$ cat config.mk
export PLATFORM = ihp-sg13g2
export DESIGN_NAME = spi_xfer_ctrl
export DESIGN_NICKNAME = d
export VERILOG_FILES = /design/src/rtl/spi_pkg.sv /design/src/rtl/spi_xfer_wdt.sv /design/src/rtl/spi_xfer_ctrl.sv
export SDC_FILE = /design/constraint.sdc
export NUM_CORES = 1
export LEC_CHECK = 0
export ABC_AREA = 1
export BUFFER_PORTS_ARGS = -buffer_cell sg13g2_buf_2
export CORE_ASPECT_RATIO = 0.9
export CORE_MARGIN = 35
export CORE_UTILIZATION = 50
export DETAILED_ROUTE_END_ITERATION = 7
export HOLD_SLACK_MARGIN = 0.06
export PLACE_DENSITY = 0.93
export SYNTH_ARGS = -nofsm -noshare
export SYNTH_HDL_FRONTEND = slang
export SYNTH_HIERARCHICAL = 1
export SYNTH_SLANG_ARGS = --single-unit
export TNS_END_PERCENT = 5
$ cat constraint.sdc
create_clock -name CLK -period 1.6 [get_ports CLK]
set_input_delay 0 -clock CLK [delete_from_list [all_inputs] [get_ports CLK]]
set_output_delay 0 -clock CLK [all_outputs]
set_load 0.01 [all_outputs]
$ cat src/rtl/spi_pkg.sv
// -----------------------------------------------------------------------------
// spi_pkg
// Shared types and default sizes for the SPI burst transfer controller.
//   spi_state_t        : controller FSM state encoding
//   SPI_DWIDTH_DEF     : default word width (TX FIFO, RX FIFO, shift engine)
//   SPI_LEN_WIDTH_DEF  : default burst-length / remaining-counter width
// -----------------------------------------------------------------------------
package spi_pkg;

    localparam int SPI_DWIDTH_DEF    = 8;
    localparam int SPI_LEN_WIDTH_DEF = 4;

    typedef enum logic [2:0] {
        ST_IDLE  = 3'd0,
        ST_FETCH = 3'd1,
        ST_LOAD  = 3'd2,
        ST_SHIFT = 3'd3,
        ST_STORE = 3'd4,
        ST_HOLD  = 3'd5
    } spi_state_t;

endpackage : spi_pkg

$ cat src/rtl/spi_xfer_wdt.sv
// -----------------------------------------------------------------------------
// spi_xfer_wdt
// Shift-engine watchdog. Counts consecutive cycles with 'run' high and flags
// 'expired' on the WDT_CYCLES-th such cycle. The count restarts whenever
// 'run' drops, so every word gets a fresh budget. WDT_CYCLES must be >= 1.
// Ports:
//   clk     in  1  clock, rising edge
//   rst_n   in  1  asynchronous active-low reset
//   run     in  1  controller is waiting in SHIFT
//   expired out 1  budget used up in this cycle
// -----------------------------------------------------------------------------
module spi_xfer_wdt #(
    parameter int WDT_CYCLES = 255
) (
    input  logic clk,
    input  logic rst_n,
    input  logic run,
    output logic expired
);

    localparam int            CW   = (WDT_CYCLES > 1) ? $clog2(WDT_CYCLES + 1) : 1;
    localparam logic [CW-1:0] LAST = CW'(WDT_CYCLES - 1);

    logic [CW-1:0] cnt_reg;

    always_ff @(posedge clk or negedge rst_n) begin
        if (!rst_n) begin
            cnt_reg <= '0;
        end else if (!run) begin
            cnt_reg <= '0;
        end else if (cnt_reg != LAST) begin
            cnt_reg <= cnt_reg + 1'b1;
        end
    end

    assign expired = run && (cnt_reg == LAST);

endmodule : spi_xfer_wdt

$ cat src/rtl/spi_xfer_ctrl.sv
// -----------------------------------------------------------------------------
// spi_xfer_ctrl
// Burst controller between a TX FIFO, an SPI shift engine and an RX FIFO.
// One accepted START moves BURST_LEN words: pop TX word, load and start the
// shifter, capture the received word, push it into the RX FIFO. CS_N is held
// low for the whole burst plus CS_HOLD_CYC cycles (minimum one) afterwards.
//
// Optional feature: define SPI_XFER_WDT_EN to enable the SHIFT watchdog
// (spi_xfer_wdt). On timeout the burst aborts, ERR is set (sticky until the
// next accepted START), no RX push happens, and DONE still pulses.
// Without the macro ERR is tied low and SHIFT waits forever.
//
// Ports:
//   CLK, RESETn           clock / asynchronous active-low reset
//   START, BURST_LEN      burst request (BURST_LEN = 0 is ignored)
//   BUSY, DONE, ERR       status: not idle / burst-end pulse / watchdog abort
//   TX_EMPTY, TX_POP, TX_DATA     TX FIFO side (read data one cycle after pop)
//   RX_FULL, RX_PUSH, RX_DATA     RX FIFO side
//   SH_START, SH_DATA, SH_DONE, SH_RDATA   shift-engine handshake
//   CS_N                  chip select, active low
// -----------------------------------------------------------------------------
module spi_xfer_ctrl
    import spi_pkg::*;
#(
    parameter int DWIDTH      = SPI_DWIDTH_DEF,
    parameter int LEN_WIDTH   = SPI_LEN_WIDTH_DEF,
    parameter int CS_HOLD_CYC = 2,
    parameter int WDT_CYCLES  = 255
) (
    input  logic                 CLK,
    input  logic                 RESETn,
    input  logic                 START,
    input  logic [LEN_WIDTH-1:0] BURST_LEN,
    output logic                 BUSY,
    output logic                 DONE,
    output logic                 ERR,
    input  logic                 TX_EMPTY,
    output logic                 TX_POP,
    input  logic [DWIDTH-1:0]    TX_DATA,
    input  logic                 RX_FULL,
    output logic                 RX_PUSH,
    output logic [DWIDTH-1:0]    RX_DATA,
    output logic                 SH_START,
    output logic [DWIDTH-1:0]    SH_DATA,
    input  logic                 SH_DONE,
    input  logic [DWIDTH-1:0]    SH_RDATA,
    output logic                 CS_N
);

    // A hold setting of 0 still gives one HOLD cycle.
    localparam int             HOLD_EFF  = (CS_HOLD_CYC < 1) ? 1 : CS_HOLD_CYC;
    localparam int             HCW       = (HOLD_EFF > 1) ? $clog2(HOLD_EFF) : 1;
    localparam logic [HCW-1:0] HOLD_LAST = HCW'(HOLD_EFF - 1);

    spi_state_t           state_reg;
    spi_state_t           state_next;
    logic [LEN_WIDTH-1:0] remaining_reg;
    logic [HCW-1:0]       hold_cnt_reg;
    logic [DWIDTH-1:0]    sh_data_reg;
    logic [DWIDTH-1:0]    rx_data_reg;
    logic                 sh_start_reg;
    logic                 done_reg;

    logic accept;
    logic wdt_expired;
    logic wdt_abort;
    logic hold_end;
    logic store_push;

    assign accept     = (state_reg == ST_IDLE) && START && (BURST_LEN != '0);
    assign hold_end   = (state_reg == ST_HOLD) && (hold_cnt_reg == HOLD_LAST);
    assign store_push = (state_reg == ST_STORE) && !RX_FULL;
    // A completion arriving on the last watchdog cycle still wins.
    assign wdt_abort  = (state_reg == ST_SHIFT) && !SH_DONE && wdt_expired;

`ifdef SPI_XFER_WDT_EN
    logic err_reg;

    spi_xfer_wdt #(
        .WDT_CYCLES (WDT_CYCLES)
    ) u_wdt (
        .clk     (CLK),
        .rst_n   (RESETn),
        .run     (state_reg == ST_SHIFT),
        .expired (wdt_expired)
    );

    always_ff @(posedge CLK or negedge RESETn) begin
        if (!RESETn) begin
            err_reg <= 1'b0;
        end else if (accept) begin
            err_reg <= 1'b0;
        end else if (wdt_abort) begin
            err_reg <= 1'b1;
        end
    end

    assign ERR = err_reg;
`else
    assign wdt_expired = 1'b0;
    assign ERR         = 1'b0;
`endif

    // ---------------------------------------------------------------- state
    always_ff @(posedge CLK or negedge RESETn) begin
        if (!RESETn) begin
            state_reg <= ST_IDLE;
        end else begin
            state_reg <= state_next;
        end
    end

    // ----------------------------------------------------------- next state
    always_comb begin
        state_next = state_reg;
        case (state_reg)
            ST_IDLE:  if (accept) state_next = ST_FETCH;
            ST_FETCH: if (!TX_EMPTY) state_next = ST_LOAD;
            ST_LOAD:  state_next = ST_SHIFT;
            ST_SHIFT: begin
                if (SH_DONE) begin
                    state_next = ST_STORE;
                end else if (wdt_abort) begin
                    state_next = ST_IDLE;
                end
            end
            ST_STORE: begin
                if (store_push) begin
                    state_next = (remaining_reg == LEN_WIDTH'(1)) ? ST_HOLD : ST_FETCH;
                end
            end
            ST_HOLD:  if (hold_end) state_next = ST_IDLE;
            default:  state_next = ST_IDLE;
        endcase
    end

    // ------------------------------------------------------------- datapath
    always_ff @(posedge CLK or negedge RESETn) begin
        if (!RESETn) begin
            remaining_reg <= '0;
            hold_cnt_reg  <= '0;
            sh_data_reg   <= '0;
            rx_data_reg   <= '0;
            sh_start_reg  <= 1'b0;
            done_reg      <= 1'b0;
        end else begin
            // TX_DATA is only valid in LOAD, so the shifter word and its start
            // strobe are both registered there and appear together in the
            // first SHIFT cycle.
            sh_start_reg <= (state_reg == ST_LOAD);
            done_reg     <= hold_end || wdt_abort;

            if (state_reg == ST_LOAD) begin
                sh_data_reg <= TX_DATA;
            end
            if ((state_reg == ST_SHIFT) && SH_DONE) begin
                rx_data_reg <= SH_RDATA;
            end

            if (accept) begin
                remaining_reg <= BURST_LEN;
            end else if (wdt_abort) begin
                remaining_reg <= '0;
            end else if (store_push) begin
                remaining_reg <= remaining_reg - 1'b1;
            end

            if (state_reg != ST_HOLD) begin
                hold_cnt_reg <= '0;
            end else if (!hold_end) begin
                hold_cnt_reg <= hold_cnt_reg + 1'b1;
            end
        end
    end

    // -------------------------------------------------------------- outputs
    always_comb begin
        BUSY     = (state_reg != ST_IDLE);
        CS_N     = (state_reg == ST_IDLE);
        TX_POP   = (state_reg == ST_FETCH) && !TX_EMPTY;
        RX_PUSH  = store_push;
        SH_START = sh_start_reg;
        SH_DATA  = sh_data_reg;
        RX_DATA  = rx_data_reg;
        DONE     = done_reg;
    end

endmodule : spi_xfer_ctrl

$ cat ihp-sg13g2_excerpts/config.mk
# Excerpt of ihp-sg13g2/config.mk
# The design's config.mk overrides what is set with ?=.
export DONT_USE_CELLS += \
sg13g2_lgcp_1 \
sg13g2_sighold \
sg13g2_slgcp_1 \
sg13g2_dfrbp_2
export CORE_MARGIN ?= 17.5
export PLACE_DENSITY ?= 0.65
export MIN_ROUTING_LAYER    ?= Metal2
export MAX_ROUTING_LAYER    ?= Metal5
$ cat ihp-sg13g2_excerpts/tech.lef
# Excerpt of ihp-sg13g2/lef/sg13g2_tech.lef
LAYER Metal2
  TYPE ROUTING ;
  DIRECTION VERTICAL ;
  PITCH 0.48 ;
  WIDTH 0.20 ;
END Metal2
LAYER Metal3
  TYPE ROUTING ;
  DIRECTION HORIZONTAL ;
  PITCH 0.42 ;
  WIDTH 0.20 ;
END Metal3
LAYER Metal4
  TYPE ROUTING ;
  DIRECTION VERTICAL ;
  PITCH 0.48 ;
  WIDTH 0.20 ;
END Metal4
LAYER Metal5
  TYPE ROUTING ;
  DIRECTION HORIZONTAL ;
  PITCH 0.42 ;
  WIDTH 0.20 ;
END Metal5
# Excerpt of ihp-sg13g2/lef/sg13g2_stdcell.lef
SITE CoreSite
  CLASS CORE ;
  SIZE 0.48 BY 3.78 ;
END CoreSite
$ cat ihp-sg13g2_excerpts/setRC.tcl
# Excerpt of ihp-sg13g2/setRC.tcl
# kohm/um and pF/um, for estimates until the routed wires are extracted.
set_layer_rc -layer Metal2 -resistance 2.53519E-03 -capacitance 1.69121E-04
set_layer_rc -layer Metal3 -resistance 1.54329E-03 -capacitance 1.82832E-04
set_layer_rc -layer Metal4 -resistance 6.31424E-04 -capacitance 1.66454E-04
set_layer_rc -layer Metal5 -resistance 6.84051E-04 -capacitance 8.57431E-05
set_wire_rc -signal -resistance 2.07259E-03 -capacitance 1.73072E-04
set_wire_rc -clock -resistance 2.48603E-03 -capacitance 1.44812E-04
$ cat ihp-sg13g2_excerpts/cells.lib
/* Excerpt of the cell library that the flow read, with its values unchanged. It holds, for a
   selection of cell families, the type with the most total area after synthesis of run 1. Some
   cells of the worst setup path after layout of run 1 are included. Some of that path's arcs have
   their delay table, in full. Of an arc's conditions, only those that set its delay on the path are
   kept. Further tables are examples, with their first few index points only. Everything else is
   left out. */
/* ihp-sg13g2/lib/sg13g2_stdcell_typ_1p20V_25C.lib */
library (sg13g2_stdcell_typ_1p20V_25C) {
  delay_model : table_lookup;
  capacitive_load_unit (1,pf);
  leakage_power_unit : "1pW";
  time_unit : "1ns";
  voltage_unit : "1V";
  input_threshold_pct_fall : 50;
  input_threshold_pct_rise : 50;
  nom_temperature : 25;
  nom_voltage : 1.2;
  output_threshold_pct_fall : 50;
  output_threshold_pct_rise : 50;
  slew_lower_threshold_pct_fall : 20;
  slew_lower_threshold_pct_rise : 20;
  slew_upper_threshold_pct_fall : 80;
  slew_upper_threshold_pct_rise : 80;
  operating_conditions (sg13g2_stdcell_typ_1p20V_25C) {
    process : 1;
    temperature : 25;
    voltage : 1.2;
  }
  lu_table_template (TIMING_DELAY_7x7ds1) {
    variable_1 : input_net_transition;
    variable_2 : total_output_net_capacitance;
  }
  power_lut_template (passive_POWER_7x1ds1) {
    variable_1 : input_transition_time;
  }
  cell (sg13g2_dfrbpq_1) {
    area : 48.9888;
    cell_leakage_power : 510.516;
    pin (Q) {
      direction : "output";
      function : "IQ";
      max_capacitance : 0.3;
    }
    pin (CLK) {
      direction : "input";
      capacitance : 0.00276968;
      rise_capacitance : 0.00296935;
      fall_capacitance : 0.00253673;
      internal_power () {
        rise_power (passive_POWER_7x1ds1) {
          index_1 ("0.0186, 0.0966");
          values ( \
            "0.0110468, 0.0106605" \
          );
        }
      }
    }
    pin (D) {
      direction : "input";
      capacitance : 0.00141962;
      rise_capacitance : 0.00140953;
      fall_capacitance : 0.00142972;
    }
    pin (RESET_B) {
      direction : "input";
      capacitance : 0.00508666;
      rise_capacitance : 0.00509659;
      fall_capacitance : 0.00507838;
    }
    ff (IQ,IQN) {
      clear : "RESET_B'";
      clocked_on : "CLK";
      next_state : "D";
    }
  }
  cell (sg13g2_mux2_1) {
    area : 18.144;
    cell_leakage_power : 246.339;
    pin (X) {
      direction : "output";
      function : "(!S*A0)+(S*A1)";
      max_capacitance : 0.3;
      timing () {
        related_pin : "S";
        timing_sense : negative_unate;
        timing_type : combinational;
        when : "(A0 * !A1)";
        cell_rise (TIMING_DELAY_7x7ds1) {
          index_1 ("0.0186, 0.0966, 0.174, 0.3294, 0.6408, 1.263, 2.5074");
          index_2 ("0.001, 0.0234, 0.039, 0.0648, 0.108, 0.18, 0.3");
          values ( \
            "0.115562, 0.184804, 0.228487, 0.300162, 0.420002, 0.619189, 0.950864", \
            "0.148863, 0.218209, 0.261906, 0.333675, 0.453421, 0.652689, 0.984593", \
            "0.169573, 0.238893, 0.282511, 0.354227, 0.473924, 0.673092, 1.00505", \
            "0.198968, 0.268352, 0.312032, 0.383808, 0.503451, 0.702602, 1.03451", \
            "0.239616, 0.309238, 0.352924, 0.424786, 0.544443, 0.743686, 1.07545", \
            "0.291374, 0.361519, 0.405289, 0.477068, 0.596893, 0.796155, 1.12786", \
            "0.354329, 0.426147, 0.46997, 0.541779, 0.661602, 0.861093, 1.19323" \
          );
        }
      }
    }
    pin (A0) {
      direction : "input";
      capacitance : 0.00278055;
      rise_capacitance : 0.00282301;
      fall_capacitance : 0.00273808;
    }
    pin (A1) {
      direction : "input";
      capacitance : 0.00288461;
      rise_capacitance : 0.0029269;
      fall_capacitance : 0.00284232;
    }
    pin (S) {
      direction : "input";
      capacitance : 0.00505031;
      rise_capacitance : 0.00509659;
      fall_capacitance : 0.00500403;
    }
  }
  cell (sg13g2_nand2_1) {
    area : 7.2576;
    cell_leakage_power : 81.2456;
    pin (Y) {
      direction : "output";
      function : "!(A*B)";
      max_capacitance : 0.3;
    }
    pin (A) {
      direction : "input";
      capacitance : 0.00288593;
      rise_capacitance : 0.00292764;
      fall_capacitance : 0.00284422;
    }
    pin (B) {
      direction : "input";
      capacitance : 0.00297812;
      rise_capacitance : 0.00309603;
      fall_capacitance : 0.0028602;
    }
  }
  cell (sg13g2_nor2_2) {
    area : 10.8864;
    pin (Y) {
      direction : "output";
      function : "!(A+B)";
      max_capacitance : 0.3;
      timing () {
        related_pin : "B";
        timing_sense : negative_unate;
        timing_type : combinational;
        cell_rise (TIMING_DELAY_7x7ds1) {
          index_1 ("0.0186, 0.0966, 0.174, 0.3294, 0.6408, 1.263, 2.5074");
          index_2 ("0.001, 0.0234, 0.039, 0.0648, 0.108, 0.18, 0.3");
          values ( \
            "0.0310609, 0.0993172, 0.144975, 0.219761, 0.344584, 0.552478, 0.899323", \
            "0.0515849, 0.133242, 0.179925, 0.255235, 0.380412, 0.588677, 0.935714", \
            "0.062146, 0.161613, 0.212425, 0.289809, 0.415365, 0.623506, 0.970105", \
            "0.0767924, 0.204997, 0.266687, 0.354271, 0.486423, 0.696637, 1.04305", \
            "0.0960221, 0.26652, 0.346924, 0.456857, 0.612191, 0.839146, 1.19266", \
            "0.121341, 0.34647, 0.454533, 0.599503, 0.797765, 1.07213, 1.46405", \
            "0.153764, 0.45101, 0.594452, 0.790402, 1.05603, 1.41106, 1.90204" \
          );
        }
      }
    }
    pin (A) {
      direction : "input";
      capacitance : 0.00580332;
      rise_capacitance : 0.0057576;
      fall_capacitance : 0.00584904;
    }
    pin (B) {
      direction : "input";
      capacitance : 0.00560432;
      rise_capacitance : 0.00575112;
      fall_capacitance : 0.00545751;
    }
  }
}
# The excerpt's cells in the synthesized netlist of run 1
synth_cell_usage:
  columns: ["cell", "count", "total_area_um2"]
  rows:
  - ["dfrbpq_1", 26, 1273.7]
  - ["mux2_1", 16, 290.3]
  - ["nand2_1", 21, 152.4]
  - ["nor2_2", 4, 43.5]
  - ["types not in the excerpt (17)", 53, 515.3]
  - ["total", 120, 2275.3]

# Worst setup path after layout of run 1, arc by arc
# Extracted parasitics: loads include the wires, and delays are computed at the effective capacitance, not at the whole load.
layout_launch:
  path_type: "flip-flop to flip-flop"
  launch_clock_arrival_ns: 0.1917
layout_arcs:
  columns: ["cell", "arc", "edge_in_out", "input_wire_delay_ns", "input_transition_ns", "load_cap_pF", "cell_delay_ns"]
  rows:
  - ["dfrbpq_1", "CLK -> Q", "rise -> rise", 0.0000, 0.0501, 0.0386, 0.2790]
  - ["inv_2", "A -> Y", "rise -> fall", 0.0002, 0.1613, 0.0164, 0.0763]
  - ["nor2_2", "B -> Y", "fall -> rise", 0.0003, 0.0545, 0.0204, 0.1050]
  - ["nand3_1", "A -> Y", "rise -> fall", 0.0001, 0.1081, 0.0515, 0.3905]
  - ["mux2_1", "S -> X", "fall -> rise", 0.0004, 0.4338, 0.0058, 0.2276]
layout_capture:
  t_arrival_ns: 1.2710
  required_time_ns: 1.6682
  slack_ns: 0.3972

==> results_dict.tcl, run 1 <==
set metrics [dict create \
    tap_cells 0 \
    viasPerCell 5.480 \
    grt_max_degree 9 \
    critPathKind "flip-flop to flip-flop" \
    timing.fmax_mhz 831.4 \
    yosysTopAreaCellShare_pct 55.98 \
    p_leak_nw 103.2 \
    startpoint_type "flip-flop" \
    cap_violations 0 \
    p_clk_share_pct 9.9 \
    rsz0062_at_grt "no" \
    hp-class "primary input to flip-flop" \
    slew_headroom_pct 82.70 \
    grt-ovfl-total 0 \
    drt_pass1_iterations 4 \
    area_delta_synth_final_pct 35.49 \
    ys_types 21 \
    path_clk_slew_ns 0.05 \
    end_kind "flip-flop" \
    p_sw_uw 704.6 \
    yosys-top-cells-area "dfrbpq_1, mux2_1, nand2_1" \
    antenna_left 0 \
    clock_path_buffers 2 \
    yosys.area.top_type "dfrbpq_1" \
    power_density_nw_per_um2 828.7 \
    synthFlopType "dfrbpq_1" \
    wl_um 5766 \
    pin_count 49 \
    cts.sinks 26 \
    num_antenna_cells 0 \
    reg2regPathDepth 4 \
    cp.arrival_ns 1.27 \
    worstMarginPinSlew_ns 0.4338 \
    r2r_end "RX_DATA[6]" \
    pre_cts_slack_ns 0.4130 \
    dp.final_hpwl_um 4488 \
    cts.root.buffer_cell "buf_4" \
    switching_share_pct 27.58 \
    critPathRequiredTime_ns 1.67 \
    hold-path-endpoint "remaining_reg[3]" \
    fin_ws_ns 0.3973 \
    fin_nets 222 \
    vdd_drop_max_uv 7544 \
    yosysSeqAreaShare_pct 55.98 \
    rows 16 \
    clk_latency_ns 0.19 \
    cp_slowest_cell "nand3_1" \
    dieHeight_um 134.0 \
    hold_viol 0 \
    ctsResizeCount 0 \
    drv_fanout 0 \
    total_power_mw 2.554 \
    cts_made_buffers 5 \
    synth_seq_cells 26 \
    die_area_um2 18910 \
    fp.dieW_um 141.1 \
    crit_path_max_fanout 8 \
    slowest_delay_ns 0.39 \
    synth_nets 146 \
    hp-start "BURST_LEN[3]" \
    htreeDepth 2 \
    fin_crit_ns 1.203 \
    gp_congestion 0.5712 \
    netlist_instances 120 \
    setup_viol 0 \
    seqPwrFrac_pct 56.2 \
    comb_power_share_pct 33.9 \
    portBuffers 47 \
    fin_tns_setup_ns 0 \
    start_util_pct 52.96 \
    grtUsageTotal_pct 4.046 \
    period_share_pct 75.17 \
    avgSynthCellArea_um2 18.96 \
    layout-drive-gt1-share_pct 32.14 \
    yosys_warnings 3 \
    timing.rr.start "state_reg[0]" \
    drc 0 \
    wl_per_cell_um 29.42 \
    grt_antenna_before_repair 0 \
    status "finished clean" \
    reg2reg_slack_ns 0.40 \
    dr.first_iter.drc_count 48 \
    timing.hold.worst_path_depth 5 \
    skew_ns 0.005860 \
    worstPathCellList "inv_2 -> nor2_2 -> nand3_1 -> mux2_1" \
    grt_pass1_wl_um 8121 \
    slew_viol_final 0 \
    cts_tree "built" \
    grt_pass1_vias 1086 \
    via_count 1074 \
    syn_area_um2 2275 \
    coreArea_um2 4297 \
    power.internal_mw 1.850 \
    holdWs_ns 0.09759 \
]
-- cell usage after synthesis, types with 2 or more instances --
library cell / number
dfrbpq_1: 26
a21oi_1: 4
nor2_2: 4
nand2_1: 21
mux2_1: 16
xor2_1: 2
nor3_2: 3
nor3_1: 2
nand3_1: 10
o21ai_1: 2
nor2_1: 10
buf_4: 2
inv_2: 3
inv_1: 8
-- repair_timing --
| action | 4_1_cts | 5_1_grt |
|---|---|---|
| setup buffers | 0 | 0 |
| hold buffers | 21 | 0 |
| hold endpoints to repair | 23 | 0 |
-- final cells by class --
cell class	count	area [um^2]
clock inverter	2	10.89
inverter	11	65.32
clock buffer	5	72.58
timing repair buffer	73	805.6
tie	1	7.258
sequential	26	1274
fill	175	1214
multi-input combinational	78	847.3
-- stage by stage --
| step | util [%] | cells | area, um^2 |
|---|---|---|---|
| 5_1_grt | 71.75 | 196 | 3083 |
| 2_1_floorplan | - | 120 | 2275 |
| 3_3_place_gp | 61.82 | 168 | 2656 |
| 6_report | 71.75 | 196 | 3083 |
| 4_1_cts | 71.75 | 196 | 3083 |
| 3_5_place_dp | 61.82 | 168 | 2656 |
-- power groups by stage --
stage	clock, mW	sequential, mW	combinational [mW]
6_report	0.252	1.44	0.865
5_1_grt	0.281	1.46	0.950
4_1_cts	0.259	1.43	0.879
3_5_place_dp	0	1.44	0.845
3_3_place_gp	0	1.43	0.810
2_1_floorplan	0	1.46	0.508
-- cell families after synthesis --
logic type,Yosys count,share of synthesized area [%]
compound gates,6,2.392
xor+xnor,3,1.914
buf+inv,15,6.459
flops,26,55.98
mux,16,12.76
other cells,1,0.3190
simple gates,53,20.18
-- placed cells by master, fill, tap and decap left out, drive strengths merged --
master       count
nand3           10
dfrbpq          26
buf             57
nor2            14
a21oi            4
xor2             2
mux2            16
inv             13
nand2           21
tielo            1
xnor2            1
dlygate4sd3     21
o21ai            2
nor3             5
nand2b           2
and2             1
-- worst max-delay path by stage --
stage                 startpoint          endpoint  slack [ns]  depth (start not counted)
floorplan           state_reg[1]  remaining_reg[1]        0.76                          7
global placement    state_reg[0]        RX_DATA[3]        0.52                          4
detailed placement  state_reg[0]        RX_DATA[0]        0.41                          4
CTS                 state_reg[0]        RX_DATA[3]        0.40                          4
global route        state_reg[0]        RX_DATA[6]        0.32                          4
finish              state_reg[0]        RX_DATA[6]        0.40                          4
-- critical path: cells and delay by family, from the launching register on --
kind / cells / cell delay (ns)
AND/OR/NAND/NOR: 2 / 0.49
multiplexers: 1 / 0.23
buffers and inverters: 1 / 0.08
flip-flops: 1 / 0.28
-- routing by layer --
metal,up-vias,routed length [um],global-route usage [%]
Metal3,23,2501,6.209
Metal1,562,-,-
Metal2,489,3132,10.43
Metal4,0,132,0
Metal5,-,0,0
Power figures use the tool's default switching activity.
==> inputs of run 2 (changes only) <==
ABC_AREA = 0   (was 1)
CORE_UTILIZATION = 49   (was 50)
PLACE_DENSITY = 0.92   (was 0.93)
clock period = 1.3 ns   (was 1.6 ns; I/O delays follow)
==> results_dict.tcl, run 2 <==
set metrics [dict create \
    grt-ovfl-total 0 \
    cts_made_buffers 5 \
    critPathBufInv 1 \
    pin_count 49 \
    cts_setup_buffers 0 \
    slowest_delay_ns 0.40 \
    clock_path_buffers 2 \
    skew_ns 0.006652 \
    synth_comb_area_leader "simple AND/OR/NAND/NOR gates" \
    gp_congestion 0.5452 \
    rsz0062_at_grt "no" \
    fin_area_um2 2977 \
    drv_fanout 0 \
    grt_max_degree 9 \
    tap_cells 0 \
    synth_compound_area_share_pct 5.187 \
    drt_pass1_iterations 4 \
    power_density_nw_per_um2 1022 \
    grt_antenna_before_repair 0 \
    die_area_um2 18490 \
    ys_types 26 \
    grt_pass1_wl_um 8496 \
    place_area_um2 2546 \
    coreArea_um2 3919 \
    vdd_drop_max_uv 6725 \
    yosysSeqAreaShare_pct 59.80 \
    yosys_warnings 3 \
    fin_nets 207 \
    cts_hold_buf 23 \
    setup_viol 0 \
    timing.fmax_mhz 825.8 \
    portBuffers 47 \
    clk_latency_ns 0.21 \
    cts_tree "built" \
    synth_nets 126 \
    layout-drive-gt1-share_pct 30.94 \
    dieHeight_um 132.6 \
    avgSynthCellArea_um2 21.30 \
    fp.dieW_um 139.5 \
    drc 0 \
    critPathRequiredTime_ns 1.40 \
    wl_um 5798 \
    synthFlopType "dfrbpq_1" \
    antenna_left 0 \
    path_clk_slew_ns 0.08 \
    slew_headroom_pct 90.56 \
    fin_crit_ns 1.211 \
    num-fill-cells 151 \
    crit_path_max_fanout 7 \
    cap_violations 0 \
    period_share_pct 93.15 \
    ctsResizeCount 0 \
    yosys.area.top_type "dfrbpq_1" \
    startpoint_type "flip-flop" \
    cts.root.buffer_cell "buf_2" \
    via_count 1038 \
    critPathKind "flip-flop to flip-flop" \
    slew_viol_final 0 \
    cts.sinks 26 \
    wl_per_cell_um 32.03 \
    start_util_pct 54.35 \
    syn_area_um2 2130 \
    layout_common_cells "buf_2, dfrbpq_1, dlygate4sd3_1" \
    synthXorXnorAreaFrac_pct 2.044 \
    netlist_instances 100 \
    status "finished clean" \
    synth_seq_cells 26 \
    grt_pass1_vias 1094 \
    dp.final_hpwl_um 4406 \
    area_delta_synth_final_pct 39.78 \
    muxShareOfSynthArea_pct 13.63 \
    yosys-top-cells-area "dfrbpq_1, mux2_1, a22oi_1" \
    final_common_cell "buf_2" \
    worstPathCellList "nor2b_2 -> a22oi_1 -> a221oi_1 -> dlygate4sd3_1" \
    cp.arrival_ns 1.31 \
    grtUsageTotal_pct 4.331 \
    viasPerCell 5.735 \
    end_kind "flip-flop" \
    cp_slowest_cell "dlygate4sd3_1" \
    dr.first_iter.drc_count 47 \
    yosysTopAreaCellShare_pct 59.80 \
    rows 15 \
    htreeDepth 2 \
    fin_tns_setup_ns 0 \
    synth_simple_gate_area_share_pct 14.31 \
    num_antenna_cells 0 \
    critPathTopFamily "buffers and inverters" \
    worstMarginPinSlew_ns 0.2368 \
    synth.most_common_cell "dfrbpq_1" \
    p_leak_nw 87.07 \
    hp-class "primary input to flip-flop" \
    synth_commonest_cells "dfrbpq_1, mux2_1, inv_1, nor2_1, nand2_1" \
    hold_viol 0 \
]
-- run 2: final timing paths --
kind                       cells past startpoint      endpoint  slack [ns]         start
max                                            4  state_reg[0]        0.09  state_reg[2]
min                                            4  state_reg[2]        0.07       SH_DONE
max reg2reg                                    4  state_reg[0]        0.09  state_reg[2]
min reg2reg                                    1          DONE        0.31  hold_cnt_reg
max in group asynchronous                      3    SH_DATA[3]        0.61        RESETn
min in group asynchronous                      2    SH_DATA[4]        0.38        RESETn
-- run 2: power by group --
part | switching [mW] | total [mW] | internal (mW)
logic | 0.461 | 1.02 | 0.563
registers | 0.182 | 1.76 | 1.58
clock network | 0.173 | 0.256 | 0.0823
total | 0.816 | 3.04 | 2.23
-- run 2: kinds of logic (layout without fill, tap and decap cells) --
family                 count (synthesis)  after routing
flip-flops                            26             26
buffers and inverters                 10             91
AO/OA/AOI/OAI                         10             10
other                                  1              1
AND/OR/NAND/NOR                       34             34
XOR/XNOR                               3              3
multiplexers                          16             16
-- run 2: layout make-up --
type	instances	area (um^2)	area share, %
clock buffer	5	45.36	1.523
clock inverter	2	10.89	0.3656
inverter	7	38.10	1.280
multi-input combinational	63	749.3	25.17
sequential	26	1274	42.78
tie	1	7.258	0.2438
timing repair buffer	77	852.8	28.64
-- run 2: layer usage --
layer	GRT usage, %	wire length (um)	share of wire [%]	vias up
Metal5	0	0	0	-
Metal4	0	143	2.5	0
Metal3	7.708	2870	49	27
Metal2	9.809	2785	48	490
Metal1	-	-	-	521
-- run 2: metrics by stage --
step	hold WS, ns	setup WS (ns)	cells	power, mW	utilization, %
2_1_floorplan	0.09701	0.4250	100	2.340	-
3_3_place_gp	0.1886	0.3131	151	2.665	64.95
3_5_place_dp	0.1906	0.2427	151	2.733	64.95
4_1_cts	0.06832	0.09216	181	3.040	75.97
5_1_grt	0.06143	0.02710	181	3.205	75.97
6_report	0.06731	0.08907	181	3.042	75.97
-- run 2: worst min-delay path, stage by stage --
cell and delay (ns):
buf_2 0.06, nand2_1 0.05, nor2_2 0.04, or2_1 0.10
==> inputs of run 3 (changes only) <==
CORE_ASPECT_RATIO = unset   (was 0.9)
CORE_UTILIZATION = 50   (was 49)
CTS_BUF_LIST = sg13g2_buf_4   (was unset)
PLACE_DENSITY = 0.94   (was 0.92)
==> results_dict.tcl, run 3 (synthesis gave the netlist of run 2 again) <==
set metrics [dict create \
    fp.dieW_um 135.3 \
    reg2reg_slack_ns 0.05 \
    setup_viol 0 \
    grt-ovfl-total 0 \
    dp.final_hpwl_um 4300 \
    grtUsageTotal_pct 4.279 \
    critPathRequiredTime_ns 1.38 \
    layout-drive-gt1-share_pct 31.11 \
    area_delta_synth_final_pct 40.72 \
    cts.root.buffer_cell "buf_4" \
    crit_path_max_fanout 7 \
    antenna_left 0 \
    cts_hold_buf 23 \
    cts_tree "built" \
    fin_nets 206 \
    grt.metal3_usage_pct 6.295 \
    fin_tns_setup_ns 0 \
    num-fill-cells 149 \
    ctsResizeCount 0 \
    metal2_usage_pct 11.37 \
    fin_cells 180 \
    cts_setup_buffers 0 \
    start_util_pct 54.35 \
    slew_headroom_pct 91.26 \
    clock_path_buffers 2 \
    pre_cts_slack_ns 0.2785 \
    multi_input_area_um2 749.3 \
    coreArea_um2 3919 \
    period_share_pct 96.04 \
    path_clk_slew_ns 0.05 \
    fin_ws_ns 0.05151 \
    post-place-cells 150 \
    clk_latency_ns 0.20 \
    grt_pass1_vias 1082 \
    grt_pass1_wl_um 8323 \
    end_kind "flip-flop" \
    status "finished clean" \
    cp.arrival_ns 1.33 \
    place_area_um2 2538 \
    power_density_nw_per_um2 1039 \
    wl_per_cell_um 32.18 \
    p_leak_nw 86.56 \
    skew_ns 0.007002 \
    hold_viol 0 \
    cts.sinks 26 \
    cts_made_buffers 5 \
    final_common_cell "buf_2" \
    drv_fanout 0 \
    layout_common_cells "buf_2, dfrbpq_1, dlygate4sd3_1" \
    drc 0 \
    drt_pass1_iterations 4 \
    grt_max_degree 9 \
    rsz0062_at_grt "no" \
    gp_congestion 0.5418 \
    fin_area_um2 2997 \
    worstMarginPinSlew_ns 0.2192 \
    fin_crit_ns 1.248 \
    timing.rr.start "state_reg[2]" \
    total_power_mw 3.116 \
    slew_viol_final 0 \
    num_antenna_cells 0 \
    vdd_drop_max_uv 4133 \
    crit_end "state_reg[0]" \
    htreeDepth 2 \
    cap_violations 0 \
    startpoint_type "flip-flop" \
    pin_count 49 \
    reg2regPathDepth 4 \
    startpoint "state_reg[2]" \
    hp-class "primary input to flip-flop" \
    dr.first_iter.drc_count 56 \
    grtUsagemetal4_pct 0 \
    via_count 1049 \
    tap_cells 0 \
    viasPerCell 5.828 \
    wl_um 5792 \
    die_area_um2 18300 \
    grt-busiest-layer "Metal2" \
    critPathKind "flip-flop to flip-flop" \
    timing.fmax_mhz 801.0 \
    rows 16 \
    register_area_um2 1274 \
    r2r_end "state_reg[0]" \
    portBuffers 47 \
    grt_antenna_before_repair 0 \
    dieHeight_um 135.3 \
]
## run 3: worst min-delay path by stage
| stage | from | to | depth (start not counted) | slack [ns] |
|---|---|---|---|---|
| after floorplan | RESETn | DONE | 0 | 0.1 |
| after detailed placement | BURST_LEN[0] | remaining_reg[0] | 3 | 0.19 |
| after CTS | SH_DONE | state_reg[1] | 4 | 0.06 |
| after global routing | SH_DONE | state_reg[1] | 4 | 0.09 |
| final | SH_DONE | state_reg[1] | 4 | 0.07 |
| after global placement | BURST_LEN[0] | remaining_reg[0] | 3 | 0.19 |
## run 3: final cells by class
type	instances	area share, %
flip-flops and latches	26	42.49
repair buffers	76	28.21
multi-input cells	63	25.00
clock buffers	5	2.421
inverters	7	1.271
clock inverters	2	0.3632
tie cells	1	0.2421
## run 3: per-stage QoR
stage | utilization, % | hold WS [ns]
6_report | 76.48 | 0.06769
5_1_grt | 76.48 | 0.08580
4_1_cts | 76.48 | 0.06217
3_5_place_dp | 64.77 | 0.1912
3_3_place_gp | 64.77 | 0.1876
2_1_floorplan | - | 0.09701
## run 3: layer usage
layer | vias up | wire length [um] | share of wire [%]
Metal4 | 0 | 105 | 1.8
Metal3 | 31 | 2325 | 40
Metal1 | 523 | - | -
Metal2 | 495 | 3362 | 58
Metal5 | - | 0 | 0
## run 3: power breakdown
group | switching (mW) | internal, mW
clock | 0.173 | 0.147
sequential | 0.180 | 1.59
combinational | 0.467 | 0.559
total | 0.820 | 2.30
## run 3: critical path, stage by stage (launching register included)
cell	delay [ns]
dfrbpq_1	0.27
nor2b_2	0.19
a22oi_1	0.11
a221oi_1	0.17
dlygate4sd3_1	0.40
